--- src/rtl/alu_issue_pkg.sv ---
// rtl/alu_issue_pkg.sv - shared ALU op codes, MIPS opcode/funct constants and issue types
package alu_issue_pkg;

    localparam logic [2:0] ALU_AND = 3'b000;
    localparam logic [2:0] ALU_OR  = 3'b001;
    localparam logic [2:0] ALU_ADD = 3'b010;
    localparam logic [2:0] ALU_NOR = 3'b100;
    localparam logic [2:0] ALU_XOR = 3'b101;
    localparam logic [2:0] ALU_SUB = 3'b110;

    localparam logic [5:0] OPC_RTYPE = 6'h00;
    localparam logic [5:0] OPC_ADDI  = 6'h08;
    localparam logic [5:0] OPC_ADDIU = 6'h09;
    localparam logic [5:0] OPC_SLTI  = 6'h0A;
    localparam logic [5:0] OPC_SLTIU = 6'h0B;
    localparam logic [5:0] OPC_ANDI  = 6'h0C;
    localparam logic [5:0] OPC_ORI   = 6'h0D;
    localparam logic [5:0] OPC_XORI  = 6'h0E;

    localparam logic [5:0] FN_ADD  = 6'h20;
    localparam logic [5:0] FN_ADDU = 6'h21;
    localparam logic [5:0] FN_SUB  = 6'h22;
    localparam logic [5:0] FN_SUBU = 6'h23;
    localparam logic [5:0] FN_AND  = 6'h24;
    localparam logic [5:0] FN_OR   = 6'h25;
    localparam logic [5:0] FN_XOR  = 6'h26;
    localparam logic [5:0] FN_NOR  = 6'h27;
    localparam logic [5:0] FN_SLT  = 6'h2A;
    localparam logic [5:0] FN_SLTU = 6'h2B;

    typedef enum logic [1:0] {
        ST_IDLE = 2'd0,
        ST_EXEC = 2'd1,
        ST_DONE = 2'd2
    } state_e;

    typedef enum logic [1:0] {
        KIND_LOGIC   = 2'd0,
        KIND_ARITH   = 2'd1,
        KIND_CMP     = 2'd2,
        KIND_ILLEGAL = 2'd3
    } kind_e;

    typedef struct packed {
        logic [2:0] op;
        logic       unsig;
        kind_e      kind;
        logic       trap_en;
        logic       illegal;
    } dec_t;

    function automatic dec_t mk_dec(input logic [2:0] op, input logic unsig,
                                    input kind_e kind, input logic trap_en);
        dec_t d;
        d.op      = op;
        d.unsig   = unsig;
        d.kind    = kind;
        d.trap_en = trap_en;
        d.illegal = 1'b0;
        return d;
    endfunction

endpackage

--- src/rtl/alu_issue_decode.sv ---
// rtl/alu_issue_decode.sv - combinational opcode/funct to ALU op, signedness, kind and trap decode
module alu_decode
    import alu_issue_pkg::*;
(
    input  logic [5:0] opcode_i,
    input  logic [5:0] funct_i,
    output dec_t       dec_o
);

    always_comb begin
        dec_o.op      = ALU_AND;
        dec_o.unsig   = 1'b0;
        dec_o.kind    = KIND_ILLEGAL;
        dec_o.trap_en = 1'b0;
        dec_o.illegal = 1'b1;
        case (opcode_i)
            OPC_RTYPE: begin
                case (funct_i)
                    FN_ADD:  dec_o = mk_dec(ALU_ADD, 1'b0, KIND_ARITH, 1'b1);
                    FN_ADDU: dec_o = mk_dec(ALU_ADD, 1'b1, KIND_ARITH, 1'b0);
                    FN_SUB:  dec_o = mk_dec(ALU_SUB, 1'b0, KIND_ARITH, 1'b1);
                    FN_SUBU: dec_o = mk_dec(ALU_SUB, 1'b1, KIND_ARITH, 1'b0);
                    FN_AND:  dec_o = mk_dec(ALU_AND, 1'b0, KIND_LOGIC, 1'b0);
                    FN_OR:   dec_o = mk_dec(ALU_OR,  1'b0, KIND_LOGIC, 1'b0);
                    FN_XOR:  dec_o = mk_dec(ALU_XOR, 1'b0, KIND_LOGIC, 1'b0);
                    FN_NOR:  dec_o = mk_dec(ALU_NOR, 1'b0, KIND_LOGIC, 1'b0);
                    FN_SLT:  dec_o = mk_dec(ALU_SUB, 1'b0, KIND_CMP,   1'b0);
                    FN_SLTU: dec_o = mk_dec(ALU_SUB, 1'b1, KIND_CMP,   1'b0);
                    default: ;
                endcase
            end
            OPC_ADDI:  dec_o = mk_dec(ALU_ADD, 1'b0, KIND_ARITH, 1'b1);
            OPC_ADDIU: dec_o = mk_dec(ALU_ADD, 1'b1, KIND_ARITH, 1'b0);
            OPC_SLTI:  dec_o = mk_dec(ALU_SUB, 1'b0, KIND_CMP,   1'b0);
            OPC_SLTIU: dec_o = mk_dec(ALU_SUB, 1'b1, KIND_CMP,   1'b0);
            OPC_ANDI:  dec_o = mk_dec(ALU_AND, 1'b0, KIND_LOGIC, 1'b0);
            OPC_ORI:   dec_o = mk_dec(ALU_OR,  1'b0, KIND_LOGIC, 1'b0);
            OPC_XORI:  dec_o = mk_dec(ALU_XOR, 1'b0, KIND_LOGIC, 1'b0);
            default: ;
        endcase
    end

endmodule

--- src/rtl/alu_issue.sv ---
// rtl/alu_issue.sv - one-at-a-time issue FSM, ALU datapath, overflow trap and saturating counters
module alu_issue
    import alu_issue_pkg::*;
#(
    parameter int TRAP_EN = 1,
    parameter int CNT_W   = 16
) (
    input  logic             clk,
    input  logic             rst_n,
    input  logic             in_valid,
    output logic             in_ready,
    input  logic [5:0]       opcode,
    input  logic [5:0]       funct,
    input  logic [31:0]      a,
    input  logic [31:0]      b,
    output logic             out_valid,
    input  logic             out_ready,
    output logic [31:0]      result,
    output logic             ovf_trap,
    output logic             illegal,
    output logic [CNT_W-1:0] op_count,
    output logic [CNT_W-1:0] trap_count
);

    localparam logic [CNT_W-1:0] CNT_ONE = {{(CNT_W-1){1'b0}}, 1'b1};
    localparam logic             TRAP_ON = (TRAP_EN != 0);

    state_e           state_q;
    logic             in_ready_q;
    logic             out_valid_q;
    logic [31:0]      a_q;
    logic [31:0]      b_q;
    dec_t             dec_q;
    logic [31:0]      result_q;
    logic             ovf_q;
    logic             illegal_q;
    logic [CNT_W-1:0] op_cnt_q;
    logic [CNT_W-1:0] trap_cnt_q;

    dec_t             dec_in;
    logic [31:0]      alu_r;
    logic [31:0]      result_d;
    logic             lt;
    logic             ovf_raw;
    logic             ovf_d;
    logic [CNT_W-1:0] op_cnt_d;
    logic [CNT_W-1:0] trap_cnt_d;

    alu_decode u_decode (
        .opcode_i (opcode),
        .funct_i  (funct),
        .dec_o    (dec_in)
    );

    // lt is a real magnitude compare so it stays correct when a-b overflows
    always_comb begin
        lt = dec_q.unsig ? (a_q < b_q) : ($signed(a_q) < $signed(b_q));
        case (dec_q.op)
            ALU_AND: alu_r = a_q & b_q;
            ALU_OR:  alu_r = a_q | b_q;
            ALU_ADD: alu_r = a_q + b_q;
            ALU_NOR: alu_r = ~(a_q | b_q);
            ALU_XOR: alu_r = a_q ^ b_q;
            ALU_SUB: alu_r = a_q - b_q;
            default: alu_r = 32'h0;
        endcase
        case (dec_q.kind)
            KIND_CMP:     result_d = {31'b0, lt};
            KIND_ILLEGAL: result_d = 32'h0;
            default:      result_d = alu_r;
        endcase
        ovf_raw = 1'b0;
        if (dec_q.op == ALU_ADD)
            ovf_raw = (a_q[31] == b_q[31]) && (alu_r[31] != a_q[31]);
        else if (dec_q.op == ALU_SUB)
            ovf_raw = (a_q[31] != b_q[31]) && (alu_r[31] != a_q[31]);
        ovf_d = TRAP_ON && dec_q.trap_en && (dec_q.kind == KIND_ARITH) && ovf_raw;
        op_cnt_d   = (&op_cnt_q)   ? op_cnt_q   : op_cnt_q + CNT_ONE;
        trap_cnt_d = (&trap_cnt_q) ? trap_cnt_q : trap_cnt_q + CNT_ONE;
    end

    always_ff @(posedge clk) begin
        if (!rst_n) begin
            state_q     <= ST_IDLE;
            in_ready_q  <= 1'b1;
            out_valid_q <= 1'b0;
            a_q         <= 32'h0;
            b_q         <= 32'h0;
            dec_q       <= '0;
            result_q    <= 32'h0;
            ovf_q       <= 1'b0;
            illegal_q   <= 1'b0;
            op_cnt_q    <= '0;
            trap_cnt_q  <= '0;
        end else begin
            case (state_q)
                ST_IDLE: begin
                    if (in_valid) begin
                        a_q        <= a;
                        b_q        <= b;
                        dec_q      <= dec_in;
                        in_ready_q <= 1'b0;
                        state_q    <= ST_EXEC;
                    end
                end
                ST_EXEC: begin
                    result_q    <= result_d;
                    ovf_q       <= ovf_d;
                    illegal_q   <= dec_q.illegal;
                    op_cnt_q    <= op_cnt_d;
                    if (ovf_d)
                        trap_cnt_q <= trap_cnt_d;
                    out_valid_q <= 1'b1;
                    state_q     <= ST_DONE;
                end
                ST_DONE: begin
                    if (out_ready) begin
                        out_valid_q <= 1'b0;
                        in_ready_q  <= 1'b1;
                        state_q     <= ST_IDLE;
                    end
                end
                default: begin
                    out_valid_q <= 1'b0;
                    in_ready_q  <= 1'b1;
                    state_q     <= ST_IDLE;
                end
            endcase
        end
    end

    assign in_ready   = in_ready_q;
    assign out_valid  = out_valid_q;
    assign result     = result_q;
    assign ovf_trap   = ovf_q;
    assign illegal    = illegal_q;
    assign op_count   = op_cnt_q;
    assign trap_count = trap_cnt_q;

endmodule
--- config.mk ---
export PLATFORM = ihp-sg13g2
export DESIGN_NAME = alu_issue
export DESIGN_NICKNAME = d
export VERILOG_FILES = /design/src/rtl/alu_issue_pkg.sv /design/src/rtl/alu_issue_decode.sv /design/src/rtl/alu_issue.sv
export SDC_FILE = /design/constraint.sdc
export NUM_CORES = 1
export LEC_CHECK = 0
export BUFFER_PORTS_ARGS = -buffer_cell sg13g2_buf_2
export CAP_MARGIN = 20
export CORE_ASPECT_RATIO = 1.5
export CORE_MARGIN = 25
export CORE_UTILIZATION = 40
export DETAILED_ROUTE_END_ITERATION = 16
export PLACE_DENSITY = 0.61
export SYNTH_ARGS = -nofsm -noshare
export SYNTH_HDL_FRONTEND = slang
export SYNTH_SLANG_ARGS = --single-unit
--- constraint.sdc ---
create_clock -name clk -period 8.2 [get_ports clk]
set_input_delay 2.05 -clock clk [delete_from_list [all_inputs] [get_ports clk]]
set_output_delay 2.05 -clock clk [all_outputs]
set_load 0.1 [all_outputs]
== Word level (Yosys, flattened, before mapping) ==
Index checks and enable logic that the tools add are counted.

* $add $sub $neg: 4
* Multipliers: 0
* Divide/modulo/power cells: 0
* $lt $le $gt $ge: 2
* Equality and inequality tests: 32
* Shift operators: 0
* Multiplexer cells: 15
* Bitwise operators: 8
* Reduce and logical (&&, ||, !) cells: 15

{| class="wikitable"
|+ Operators with widths
! operator !! count
|-
| 32-bit one-hot mux with 6 select lines || 1
|-
| 8-bit one-hot mux with 10 select lines || 1
|-
| 32-bit < comparator || 2
|-
| 32-bit one-hot mux with 2 select lines || 1
|-
| 8-bit one-hot mux with 8 select lines || 1
|-
| 6-bit == test (second input constant) || 10
|-
| 6-bit by 4-bit == test with 1-bit output (second input constant) || 7
|-
| 16-bit by 1-bit adder with 16-bit output (second input constant) || 2
|-
| 32-bit adder || 1
|-
| 32-bit AND || 1
|-
| 32-bit NOT || 1
|-
| 32-bit OR || 1
|-
| 16-bit AND reduction || 2
|-
| 32-bit subtractor || 1
|-
| 32-bit XOR || 1
|-
| 3-bit == test (second input constant) || 3
|-
| 2-bit AND reduction || 4
|-
| 2-bit == test (second input constant) || 3
|-
| 6-bit logical NOT || 1
|-
| 1-bit 2-to-1 mux || 6
|-
| 1-bit one-hot mux with 3 select lines || 2
|-
| 2-bit one-hot mux with 3 select lines || 1
|-
| 3-bit AND reduction || 2
|-
| 2-bit by 1-bit == test with 1-bit output (second input constant) || 2
|-
| other kinds (10) || 19
|}

* Bits in registers: 142
* Latch bits: 0
* Memory bits (writable): 0
* Memory bits (read-only): 0
* Input bits: 80
* Output and inout port bits: 68
* Logic and storage cells: 91
* Memories: 0

== Logic depth before layout (Yosys ltp) ==
Gate-level depths: netlist of the first run.

* Word-level depth: 9
* Mapped depth: 19
* Depth with buffers taken out: 15

== By module ==
Synthesis of the first run repeated with hierarchy kept, for this count alone.

* Cells, all modules: 1646
* Area total of the unflattened synthesis: 20840.2 um2

{| class="wikitable"
|+ By module, submodules not included
! module !! times used !! cells an instance !! area an instance (um2) !! sequential area each (um2)
|-
| alu_issue || 1 || 1598 || 20393.9 || 6956.4
|-
| alu_decode || 1 || 48 || 446.3 || 0.0
|}

== Worst setup path after synthesis of the first run ==
Ideal clock, no wire load.

* Kind: input to register
* From: input port opcode[3]
* To: register dec_q[4] (netlist name)
* Setup time: 130 ps
* Data arrival time: 2812 ps
* Path slack: 5258 ps
* Stages: 8
* Path through: buf_1 -> nor4_1 -> nand2_1 -> nor2_1 -> nand2b_1 -> inv_1 -> a221oi_1 -> nor3_1

* Cells in the longest elaborated chain, start to end: 2
* Elaborated cells between the ends (all ways): 9
* Classes of those cells: eq/ne (7); mux (1); reduce/logical (1)

{| class="wikitable"
|+ RTL lines
! element !! line !! RTL
|-
| start, declared || alu_issue.sv:12 || <nowiki>input logic [5:0] opcode,</nowiki>
|-
| 6-bit by 4-bit == test with 1-bit output or 6-bit logical NOT (tied branches) || alu_issue_decode.sv:16 || <nowiki>case (opcode_i)</nowiki>
|-
| 8-bit one-hot mux with 8 select lines * || alu_issue_decode.sv:16 ||
|-
| end signal, assigned || alu_issue.sv:101 || <nowiki>dec_q <= dec_in;</nowiki>
|-
| end, declared || alu_issue.sv:33 || <nowiki>dec_t dec_q;</nowiki>
|}

Mark *: on every way between the ends. The rest lies on a longest branch, timed or not.
A chain may end at the register's enable or synchronous reset.

== Final worst setup path of the first run ==
* From: register a_q[1]
* To: register trap_cnt_q[8], in the netlist trap_count[8]

* Cells in the longest elaborated chain, start to end: 8
* Elaborated cells between the ends (all ways): 10
* Classes of those cells: add/sub (2); eq/ne (1); mux (3); reduce/logical (4)

{| class="wikitable"
|+ RTL lines
! element !! line !! RTL
|-
| start, declared || alu_issue.sv:31 || <nowiki>logic [31:0] a_q;</nowiki>
|-
| start signal, assigned || alu_issue.sv:87 || <nowiki>a_q <= 32'h0;</nowiki>
|-
| start signal, assigned || alu_issue.sv:99 || <nowiki>a_q <= a;</nowiki>
|-
| 32-bit subtractor or 32-bit adder (tied branches) || alu_issue.sv:64, alu_issue.sv:61 ||
|-
| 32-bit one-hot mux with 6 select lines * || alu_issue.sv:58 || <nowiki>case (dec_q.op)</nowiki>
|-
| 1-bit inequality test * || alu_issue.sv:74, alu_issue.sv:76 ||
|-
| 1-bit logical AND || alu_issue.sv:76 || <nowiki>ovf_raw = (a_q[31] != b_q[31]) && (alu_r[31] != a_q[31]);</nowiki>
|-
| 1-bit 2-to-1 mux || alu_issue.sv:75 || <nowiki>else if (dec_q.op == ALU_SUB)</nowiki>
|-
| 1-bit 2-to-1 mux * || alu_issue.sv:73 || <nowiki>if (dec_q.op == ALU_ADD)</nowiki>
|-
| 1-bit logical AND * || alu_issue.sv:77 || <nowiki>ovf_d = TRAP_ON && dec_q.trap_en && (dec_q.kind == KIND_ARITH) && ovf_raw;</nowiki>
|-
| 3-bit AND reduction (no source line) * || - ||
|-
| end signal, assigned || alu_issue.sv:112 || <nowiki>trap_cnt_q <= trap_cnt_d;</nowiki>
|-
| end, declared || alu_issue.sv:38 || <nowiki>logic [CNT_W-1:0] trap_cnt_q;</nowiki>
|}

Marked as above.

==> results of run 1 <==
==> cells in the mapped netlist (all sizes together), types with 33 or more instances <==
cell type  count  area [sq um]
dfrbpq       142          6960
inv           74           405
and2          33           301
nand2        258          1880
nand3         55           499
nor2         182          1320
a221oi        42           610
a21oi        176          1660
o21ai        141          1280
a22oi         50           542
buf          146          1410
nor3          37           350
nand2b        43           396
==> critical path, cell delays in order, from the launching register on <==
cell and delay [ns]:
dfrbpq_1 0.21, buf_1 0.14, and2_1 0.15, a221oi_1 0.08
o21ai_1 0.23, nand3_1 0.13, a221oi_1 0.60, a21oi_2 0.24
o21ai_1 0.17, nor4_1 0.09, nor3_1 0.25, a21o_1 0.17
a21o_2 0.09, nor3_2 0.05, nor4_2 0.32, buf_1 0.24
nor3_1 0.08, mux2_1 0.13
==> state kept, by name, indices dropped and copies added, names as in the netlist <==
signal and count:
in_ready 1, state_q 2, out_valid 1, b_q 32, dec_q 8, result 32
illegal 1, a_q 32, op_count 16, ovf_trap 1, trap_count 16
==> report_power, final <==
part	total [W]	internal [W]	switching, W
logic	0.000307	0.000104	0.000202
registers	0.000996	0.000971	0.0000247
clock network	0.000846	0.000584	0.000261
==> per-stage QoR <==
| step | total power (W) | util (%) | setup WS (ns) |
|---|---|---|---|
| floorplan | 0.00123 | - | 5.26 |
| global placement | 0.00130 | 44.0 | 4.69 |
| CTS | 0.00216 | 47.2 | 4.79 |
| finish | 0.00215 | 47.2 | 4.71 |
| detailed placement | 0.00131 | 44.0 | 4.67 |
| global route | 0.00224 | 47.2 | 4.35 |
==> worst max path at each step <==
stage / depth (start not counted) / slack, ns / endpoint / startpoint
CTS: 17 / 4.79 / trap_count[8] / a_q[1]
detailed placement: 9 / 4.67 / a_q[10] / in_valid
finish: 17 / 4.71 / trap_count[8] / a_q[1]
floorplan: 8 / 5.26 / dec_q[4] / opcode[3]
global placement: 9 / 4.69 / b_q[9] / in_valid
global route: 17 / 4.35 / trap_count[8] / a_q[1]
==> layout make-up <==
type	instances	area, sq um	area share (%)
Inverter	74	405	1.73
Sequential cell	142	6960	29.7
Multi-Input combinational cell	1210	11300	48.2
Clock inverter	14	76.2	0.325
Clock buffer	49	1500	6.41
Timing Repair Buffer	263	2180	9.28
Tie cell	142	1030	4.40
==> cells by family after synthesis <==
| family | Yosys count | share of synthesized area [%] |
|---|---|---|
| multiplexers | 9 | 0.813 |
| AO/OA/AOI/OAI | 436 | 22.1 |
| other | 1 | 0.0361 |
| buffers and inverters | 220 | 9.05 |
| XOR/XNOR | 58 | 4.19 |
| AND/OR/NAND/NOR | 707 | 29.2 |
| flip-flops | 142 | 34.6 |
==> layer usage <==
layer / global-route usage (%) / up-vias / part of all wire [%]
Metal1: - / 5926 / -
Metal2: 24.7 / 5292 / 54
Metal5: 0 / - / 0.027
Metal3: 12.4 / 405 / 38
Metal4: 1.02 / 4 / 7.5
==> impl_metrics.csv, run 1 <==
group,metric,value,unit
critical_path,crit_path_end_kind,"flip-flop",
critical_path,setup.worst_path.start_class,"flip-flop",
sta,clock.fmax,287,MHz
critical_path,reg2reg_from,"a_q[1]",
finish,final_cell_mix,"nand2_1, nor2_1, a21oi_1",
global_route,grt_pass1_wl,79800,um
route,viasPerCell,6.14,
power,leakage,1720,nW
route,post_drt_wl_per_cell,27.9,um
global_route,gr-usage-all-layers,9.18,%
place,dp.cells,1831,
floorplanning,pin_count,148,
place,gp_congestion,0.546,
finish,drive_gt1_share,11.8,%
critical_path,r2r_end,"trap_count[8]",
sta,drv_fanout,1,
route,wl_metal4,3980,um
route,firstDrtPassIters,5,
critical_path,rrSetupSlack,4.71,ns
run,max_cap_violations,0,
sta,setup_viol_count_final,0,
clock_network,ctsLongestPathBuffers,3,
synth,synth_ff_type,"dfrbpq_1",
global_route,grt_pass1_vias,11238,
global_route,antenna_found_initial,0,
finish,fin_nets,1962,
synth,syn_area,0.0201,sq mm
route,drc,0,
critical_path,critPathKind,"flip-flop to flip-flop",
floorplanning,core_area,0.0496,sq mm
floorplanning,fp-row-count,72,
critical_path,cp.required,8.46,ns
sta,fin_tns_setup,0,ns
floorplanning,die_area,0.0756,sq mm
route,wl_metal2,28600,um
critical_path,arrival,3.74,ns
synth,synth_seq_cells,142,
worst_hold_path,hold_depth,2,
floorplanning,tapCellCount,0,
sta,tightest_slew,0.687,ns
floorplanning,fp.dieW,233,um
finish,fillCellCount,3137,
sta,slew_headroom,72.6,%
clock_network,clock_sinks,142,
floorplanning,start_util,40.5,%
route,route.metal3.wl,20100,um
worst_hold_path,hold_path_class,"flip-flop to flip-flop",
clock_network,path_clk_slew,0.03,ns
synth,ys_types,42,
finish,mostFrequentLayoutCell,"nand2_1",
global_route,grt-ovfl-total,0,
sta,hold_ws,0.286,ns
power,powerDensity,91.6,mW/mm^2
synth,yosys_warnings,1,
sta,rsz0062_at_grt,"no",
critical_path,r2r_cells,17,
finish,syn2layout_area_growth,16.8,%
worst_hold_path,hp-start,"result[30]",
clock_network,cts_setup_buffers,0,
finish,design_area,0.0234,sq mm
clock_network,hold_buffers,0,
sta,finClkSkew,0.0145,ns
synth,yosysSeqAreaShare,34.6,%
place,hpwl,42800,um
synth,netlist_instances,1573,
clock_network,insertion_delay,0.38,ns
clock_network,cts_root_buf,"buf_8",
clock_network,cts_buffers,49,
power,peakVddDrop,1770,uV
finish,final_cells,1894,
global_route,grt_max_degree,17,
sta,period_share,42.5,%
worst_hold_path,min_to,"result[30]",
finish,diodes,0,
sta,finalMaxSlewViolations,0,
place,place.port_buffers,147,
outcome,outcome,"finished with violations",
sta,hold_viol_final,0,
clock_network,post_cts_resized,0,
synth,avgSynthCellArea,12.8,sq um
sta,min_period,3.49,ns
critical_path,critPathMaxFanout,8,
route,vias,11627,
place,postPlaceCellArea,0.0219,sq mm
floorplanning,die_h,324,um
clock_network,cts_tree,"built",
route,wirelength,52800,um
route,first_iter_violations,886,
route,ant_nets,0,
clock_network,htreeDepth,5,
outcome,violations,"max-fanout violations",
(Power assumes the default switching activity.)
==> inputs of run 2 (changes only) <==
--- a/config.mk
+++ b/config.mk
@@ -11,7 +11,7 @@
 export CORE_MARGIN = 25
 export CORE_UTILIZATION = 40
 export DETAILED_ROUTE_END_ITERATION = 16
-export PLACE_DENSITY = 0.61
+export PLACE_DENSITY = 0.64
 export SYNTH_ARGS = -nofsm -noshare
 export SYNTH_HDL_FRONTEND = slang
 export SYNTH_SLANG_ARGS = --single-unit
==> constraint.sdc (replaced) <==
create_clock -name clk -period 3 [get_ports clk]
set_input_delay 0.75 -clock clk [delete_from_list [all_inputs] [get_ports clk]]
set_output_delay 0.75 -clock clk [all_outputs]
set_load 0.1 [all_outputs]
==> run 2 against run 1 <==
  * Core utilization up 0.86 points
  * Die area unchanged
  * The run still ends with max-fanout violations unresolved
  * Register-to-register slack worse by 4.5 ns
  * Sequential share of layout area shrank 0.52 points
  * Largest cell class unchanged
  * Total power rose to 2.7 times the previous value
  * Worst hold slack gained 0.0029 ns
==> impl_metrics.csv, run 2 (synthesis results as in run 1) <==
group,metric,value,unit
finish,diodes,0,
power,peakVddDrop,10100,uV
floorplanning,fp.dieW,233,um
critical_path,cp.required,3.26,ns
finish,syn2layout_area_growth,18.9,%
route,route.metal3.wl,20200,um
finish,fin_nets,2006,
place,dp.cells,1856,
global_route,grt_pass1_wl,79800,um
sta,tightest_slew,0.486,ns
critical_path,cp.buffers_inverters,5,
sta,setup_ws,0.206,ns
run,max_cap_violations,0,
sta,finalMaxSlewViolations,0,
floorplanning,start_util,40.5,%
finish,drive_gt1_share,12.5,%
sta,hold_viol_final,0,
outcome,outcome,"finished with violations",
finish,multi_input_comb_area,0.0114,sq mm
route,vias,11961,
critical_path,cp_top_family,"simple AND/OR/NAND/NOR gates",
place,hpwl,43600,um
clock_network,cts_root_buf,"buf_8",
critical_path,critPathMaxFanout,8,
sta,rsz0062_at_grt,"yes",
sta,drv_fanout,1,
critical_path,rrSetupSlack,0.21,ns
route,firstDrtPassIters,5,
floorplanning,tapCellCount,0,
route,wirelength,53600,um
worst_hold_path,hold_path_class,"flip-flop to flip-flop",
place,gp_congestion,0.515,
sta,finClkSkew,0.0115,ns
finish,final_cells,1938,
power,power.total,0.00591,W
worst_hold_path,hold_depth,2,
place,postPlaceCellArea,0.0221,sq mm
sta,fin_tns_setup,0,ns
finish,final_cell_mix,"nand2_1, nor2_1, a21oi_1",
critical_path,cp_cell_sequence,"buf_1 > nand2b_2 > a221oi_1 > buf_2 > o21ai_1 > a21oi_2 > nor4_2 > nor4_2 > a21oi_1 > a22oi_1 > nor4_2 > mux2_1 > o21ai_1 > buf_2 > and4_1 > nor4_2 > buf_8 > buf_1 > nor3_1 > mux2_1",
clock_network,cts_tree,"built",
route,first_iter_violations,1089,
sta,period_share,93.1,%
floorplanning,die_h,324,um
global_route,antenna_found_initial,0,
floorplanning,core_area,0.0496,sq mm
critical_path,critPathKind,"flip-flop to flip-flop",
route,post_drt_wl_per_cell,27.6,um
global_route,grt_max_degree,17,
clock_network,htreeDepth,5,
finish,regArea,0.00696,sq mm
power,leakage,1710,nW
place,place.port_buffers,147,
clock_network,cts_buffers,49,
sta,slew_headroom,80.6,%
floorplanning,fp-row-count,72,
floorplanning,die_area,0.0756,sq mm
route,viasPerCell,6.17,
critical_path,cp_slowest_stage_delay,0.23,ns
route,drc,0,
clock_network,path_clk_slew,0.03,ns
global_route,grt_pass1_vias,11163,
critical_path,cpMostUsedCell,"nor4_2",
critical_path,setup.worst_path.start_class,"flip-flop",
global_route,gr-usage-all-layers,9.20,%
place,dp_slack,0.0313,ns
critical_path,cpMaxStageDelayCell,"nor4_2",
route,ant_nets,0,
power,powerDensity,247,mW/mm^2
outcome,violations,"max-fanout violations",
clock_network,ctsLongestPathBuffers,3,
clock_network,clock_sinks,142,
sta,min_period,2.79,ns
critical_path,arrival,3.05,ns
route,wl_metal2,28600,um
route,wl_metal4,4840,um
clock_network,insertion_delay,0.38,ns
critical_path,crit_path_end_kind,"flip-flop",
finish,mostFrequentLayoutCell,"nand2_1",
floorplanning,pin_count,148,
critical_path,cp.depth,20,
sta,setup_viol_count_final,0,
clock_network,hold_buffers,0,
sta,clock.fmax,358,MHz
finish,design_area,0.0239,sq mm
global_route,grt-ovfl-total,0,
critical_path,r2r_cells,20,
finish,fillCellCount,3099,
run 2: cell types whose count changed in the layout (fill, tap and decap cells not counted):
cell and delta:
and2_1 -1, and2_2 +1, buf_1 +34, buf_2 +6, buf_4 +3, buf_8 +1, dfrbpq_1 -2, dfrbpq_2 +2
nor4_1 -5, nor4_2 +5
run 2: path summary, 6_finish.rpt:
kind / from / endpoint
worst max register to register: a_q[1] / trap_count[8]
worst max-delay path: a_q[1] / trap_count[8]
worst min-delay path: result[11] / result[11]
worst min register to register: result[11] / result[11]
run 2: metrics by stage:
step | hold WS (ns) | util [%]
final | 0.289 | 48.1
after global routing | 0.307 | 48.1
after CTS | 0.288 | 47.7
after detailed placement | 0.280 | 44.5
after global placement | 0.280 | 44.5
after floorplan | 0.275 | -
run 2: metal layers:
| metal | global-route usage [%] | vias up | part of all wire [%] |
|---|---|---|---|
| Metal4 | 0.846 | 8 | 9.0 |
| Metal3 | 12.3 | 551 | 38 |
| Metal2 | 25.1 | 5377 | 53 |
| Metal5 | 0 | - | 0.039 |
| Metal1 | - | 6025 | - |
run 2: worst reg2reg max path, stage by stage (launching register included):
cell and delay, ns:
dfrbpq_1 0.18, buf_1 0.14, nand2b_2 0.10, a221oi_1 0.15, buf_2 0.12, o21ai_1 0.09
a21oi_2 0.16, nor4_2 0.07, nor4_2 0.23, a21oi_1 0.14, a22oi_1 0.17, nor4_2 0.09
mux2_1 0.14, o21ai_1 0.09, buf_2 0.12, and4_1 0.17, nor4_2 0.05, buf_8 0.09
buf_1 0.07, nor3_1 0.11, mux2_1 0.19
run 2: repair_timing:
action,in CTS,in global routing
pin swaps,1,17
endpoints found under the setup margin,2,20
resized for setup,0,13
setup buffers,1,18
run 2: area by class of cell:
type,instances,area share (%)
clock inverter,14,0.319
timing repair buffer,307,10.7
sequential,142,29.2
inverter,74,1.69
clock buffer,49,6.30
tie,142,4.32
multi-input combinational,1210,47.6
run 2: where the power goes:
group | switching (W) | internal (W) | total [W]
Combinational | 0.000564 | 0.000299 | 0.000863
Clock | 0.000727 | 0.00160 | 0.00232
Sequential | 0.0000630 | 0.00266 | 0.00272
==> inputs of run 3 (changes only) <==
--- a/config.mk
+++ b/config.mk
@@ -12,6 +12,7 @@
 export CORE_UTILIZATION = 40
 export DETAILED_ROUTE_END_ITERATION = 16
 export PLACE_DENSITY = 0.64
+export REMOVE_ABC_BUFFERS = 1
 export SYNTH_ARGS = -nofsm -noshare
 export SYNTH_HDL_FRONTEND = slang
 export SYNTH_SLANG_ARGS = --single-unit
==> run 3 against run 2 <==
  * The flow still finishes with violations (max-fanout violations)
  * Highest routed layer unchanged
  * Non-clock buffer count unchanged
  * Cell area about the same
  * Setup slack got worse by 0.0040 ns
  * Worst hold slack improved by 0.0011 ns
  * Die area unchanged
  * Core utilization about the same
  * Sequential power about the same
  * Maximum frequency decreased by 0.14%
  * Combinational power decreased by 1%
==> impl_metrics.csv, run 3 (synthesis results as in run 1) <==
group,metric,value,unit
critical_path,critPathKind,"flip-flop to flip-flop",
sta,setup_ws,0.202,ns
clock_network,cts_buffers,49,
route,first_iter_violations,845,
power,seq_power_share,46.3,%
power,powerDensity,246,mW/mm^2
route,drc,0,
place,dp_slack,-0.0401,ns
route,vias,11755,
sta,clock.fmax,357,MHz
sta,period_share,93.3,%
worst_hold_path,hold_path_class,"flip-flop to flip-flop",
floorplanning,pin_count,148,
power,comb_power_share,14.5,%
sta,tightest_slew,0.644,ns
finish,final_cells,1938,
floorplanning,core_area,0.0496,sq mm
critical_path,cp.required,3.25,ns
route,post_drt_wl_per_cell,26.0,um
sta,min_period,2.80,ns
finish,regArea,0.00696,sq mm
global_route,grt_pass1_vias,11237,
power,leakage,1690,nW
critical_path,cp_cell_sequence,"nand2b_2 > a221oi_1 > o21ai_1 > a21oi_2 > nor4_2 > nor4_2 > buf_2 > a21oi_1 > a22oi_1 > nor4_2 > mux2_1 > o21ai_1 > buf_2 > nor3_2 > nor4_2 > buf_8 > buf_2 > o21ai_1 > a21oi_2",
floorplanning,start_util,40.5,%
critical_path,arrival,3.05,ns
global_route,grt_max_degree,17,
route,ant_nets,0,
power,peakVddDrop,9300,uV
sta,finClkSkew,0.0170,ns
sta,finalMaxSlewViolations,0,
outcome,violations,"max-fanout violations",
finish,mostFrequentLayoutCell,"nand2_1",
finish,fin_nets,2006,
floorplanning,fp.dieW,233,um
clock_network,path_clk_slew,0.03,ns
power,internal_power,0.00456,W
sta,setup_viol_count_final,0,
place,hpwl,40600,um
clock_network,clock_sinks,142,
route,wirelength,50500,um
critical_path,critPathMaxFanout,8,
place,place.port_buffers,147,
place,dp.cells,1849,
global_route,gr-usage-all-layers,8.76,%
route,viasPerCell,6.07,
sta,slew_headroom,74.3,%
finish,drive_gt1_share,12.6,%
sta,hold_viol_final,0,
power,p_clk_share,39.2,%
critical_path,cpMaxStageDelayCell,"dfrbpq_2",
critical_path,cpMostUsedCell,"nor4_2",
clock_network,ctsLongestPathBuffers,3,
global_route,grt-ovfl-total,0,
global_route,antenna_found_initial,0,
global_route,grt_pass1_wl,77000,um
floorplanning,fp-row-count,72,
critical_path,setup.worst_path.start_class,"flip-flop",
power,p_switching,0.00131,W
route,firstDrtPassIters,5,
floorplanning,tapCellCount,0,
floorplanning,die_h,324,um
place,gp_congestion,0.525,
sta,drv_fanout,1,
finish,diodes,0,
finish,final_cell_mix,"nand2_1, nor2_1, a21oi_1",
clock_network,cts_tree,"built",
clock_network,insertion_delay,0.39,ns
finish,finish.utilization,48.1,%
critical_path,crit_path_end_kind,"flip-flop",
finish,fillCellCount,3136,
power,switching_share,22.4,%
clock_network,cts_root_buf,"buf_8",
clock_network,htreeDepth,5,
run,max_cap_violations,0,
finish,syn2layout_area_growth,19.0,%
critical_path,cp_slowest_stage_delay,0.22,ns
finish,multi_input_comb_area,0.0114,sq mm
floorplanning,die_area,0.0756,sq mm
outcome,outcome,"finished with violations",
run 3: final timing paths:
path         startpoint       endpoint  slack [ns]  depth (start not counted)
min          result[18]     result[18]        0.29                          2
max              b_q[1]  trap_count[3]        0.20                         19
max reg2reg      b_q[1]  trap_count[3]        0.20                         19
min reg2reg  result[18]     result[18]        0.29                          2
run 3: per-layer routing:
| layer | vias up | global-route usage [%] | wire length (um) |
|---|---|---|---|
| Metal1 | 6025 | - | - |
| Metal2 | 5276 | 23.0 | 27300 |
| Metal3 | 447 | 12.5 | 20100 |
| Metal4 | 7 | 0.738 | 3030 |
| Metal5 | - | 0 | 61 |
run 3: worst max-delay path: cells and delay by family (launching register included):
| kind | cells | cell delay [ns] |
|---|---|---|
| buffers and inverters | 4 | 0.49 |
| flip-flops | 1 | 0.22 |
| AO/OA/AOI/OAI | 8 | 1.00 |
| AND/OR/NAND/NOR | 6 | 0.75 |
| multiplexers | 1 | 0.22 |
run 3: final cells by class:
type | count | share of cell area [%]
clock inverter | 14 | 0.319
timing repair buffer | 307 | 10.7
inverter | 74 | 1.69
sequential | 142 | 29.1
tie | 142 | 4.31
clock buffer | 49 | 6.29
multi-input combinational | 1210 | 47.6
run 3: power groups by stage:
stage | registers (W) | logic [W] | clock network [W]
floorplan | 0.00278 | 0.000506 | 0
global placement | 0.00274 | 0.000805 | 0
detailed placement | 0.00274 | 0.000816 | 0
CTS | 0.00272 | 0.000820 | 0.00233
global route | 0.00273 | 0.000944 | 0.00245
finish | 0.00272 | 0.000852 | 0.00230
run 3: through the flow:
stage / hold WS (ns) / power [W] / TNS [ns] / area, sq um
3_3_place_gp: 0.282 / 0.00354 / 0 / 22000
6_report: 0.290 / 0.00587 / 0 / 23900
3_5_place_dp: 0.284 / 0.00355 / -0.146 / 22000
4_1_cts: 0.291 / 0.00587 / 0 / 23600
2_1_floorplan: 0.275 / 0.00328 / -2.75 / 19700
5_1_grt: 0.305 / 0.00613 / -0.0292 / 23900
run 3: timing repair:
action	in CTS	in global routing
gates resized for setup	0	9
pin swaps	1	13
hold buffers	0	0
setup buffers	3	23
setup endpoints to repair	11	23
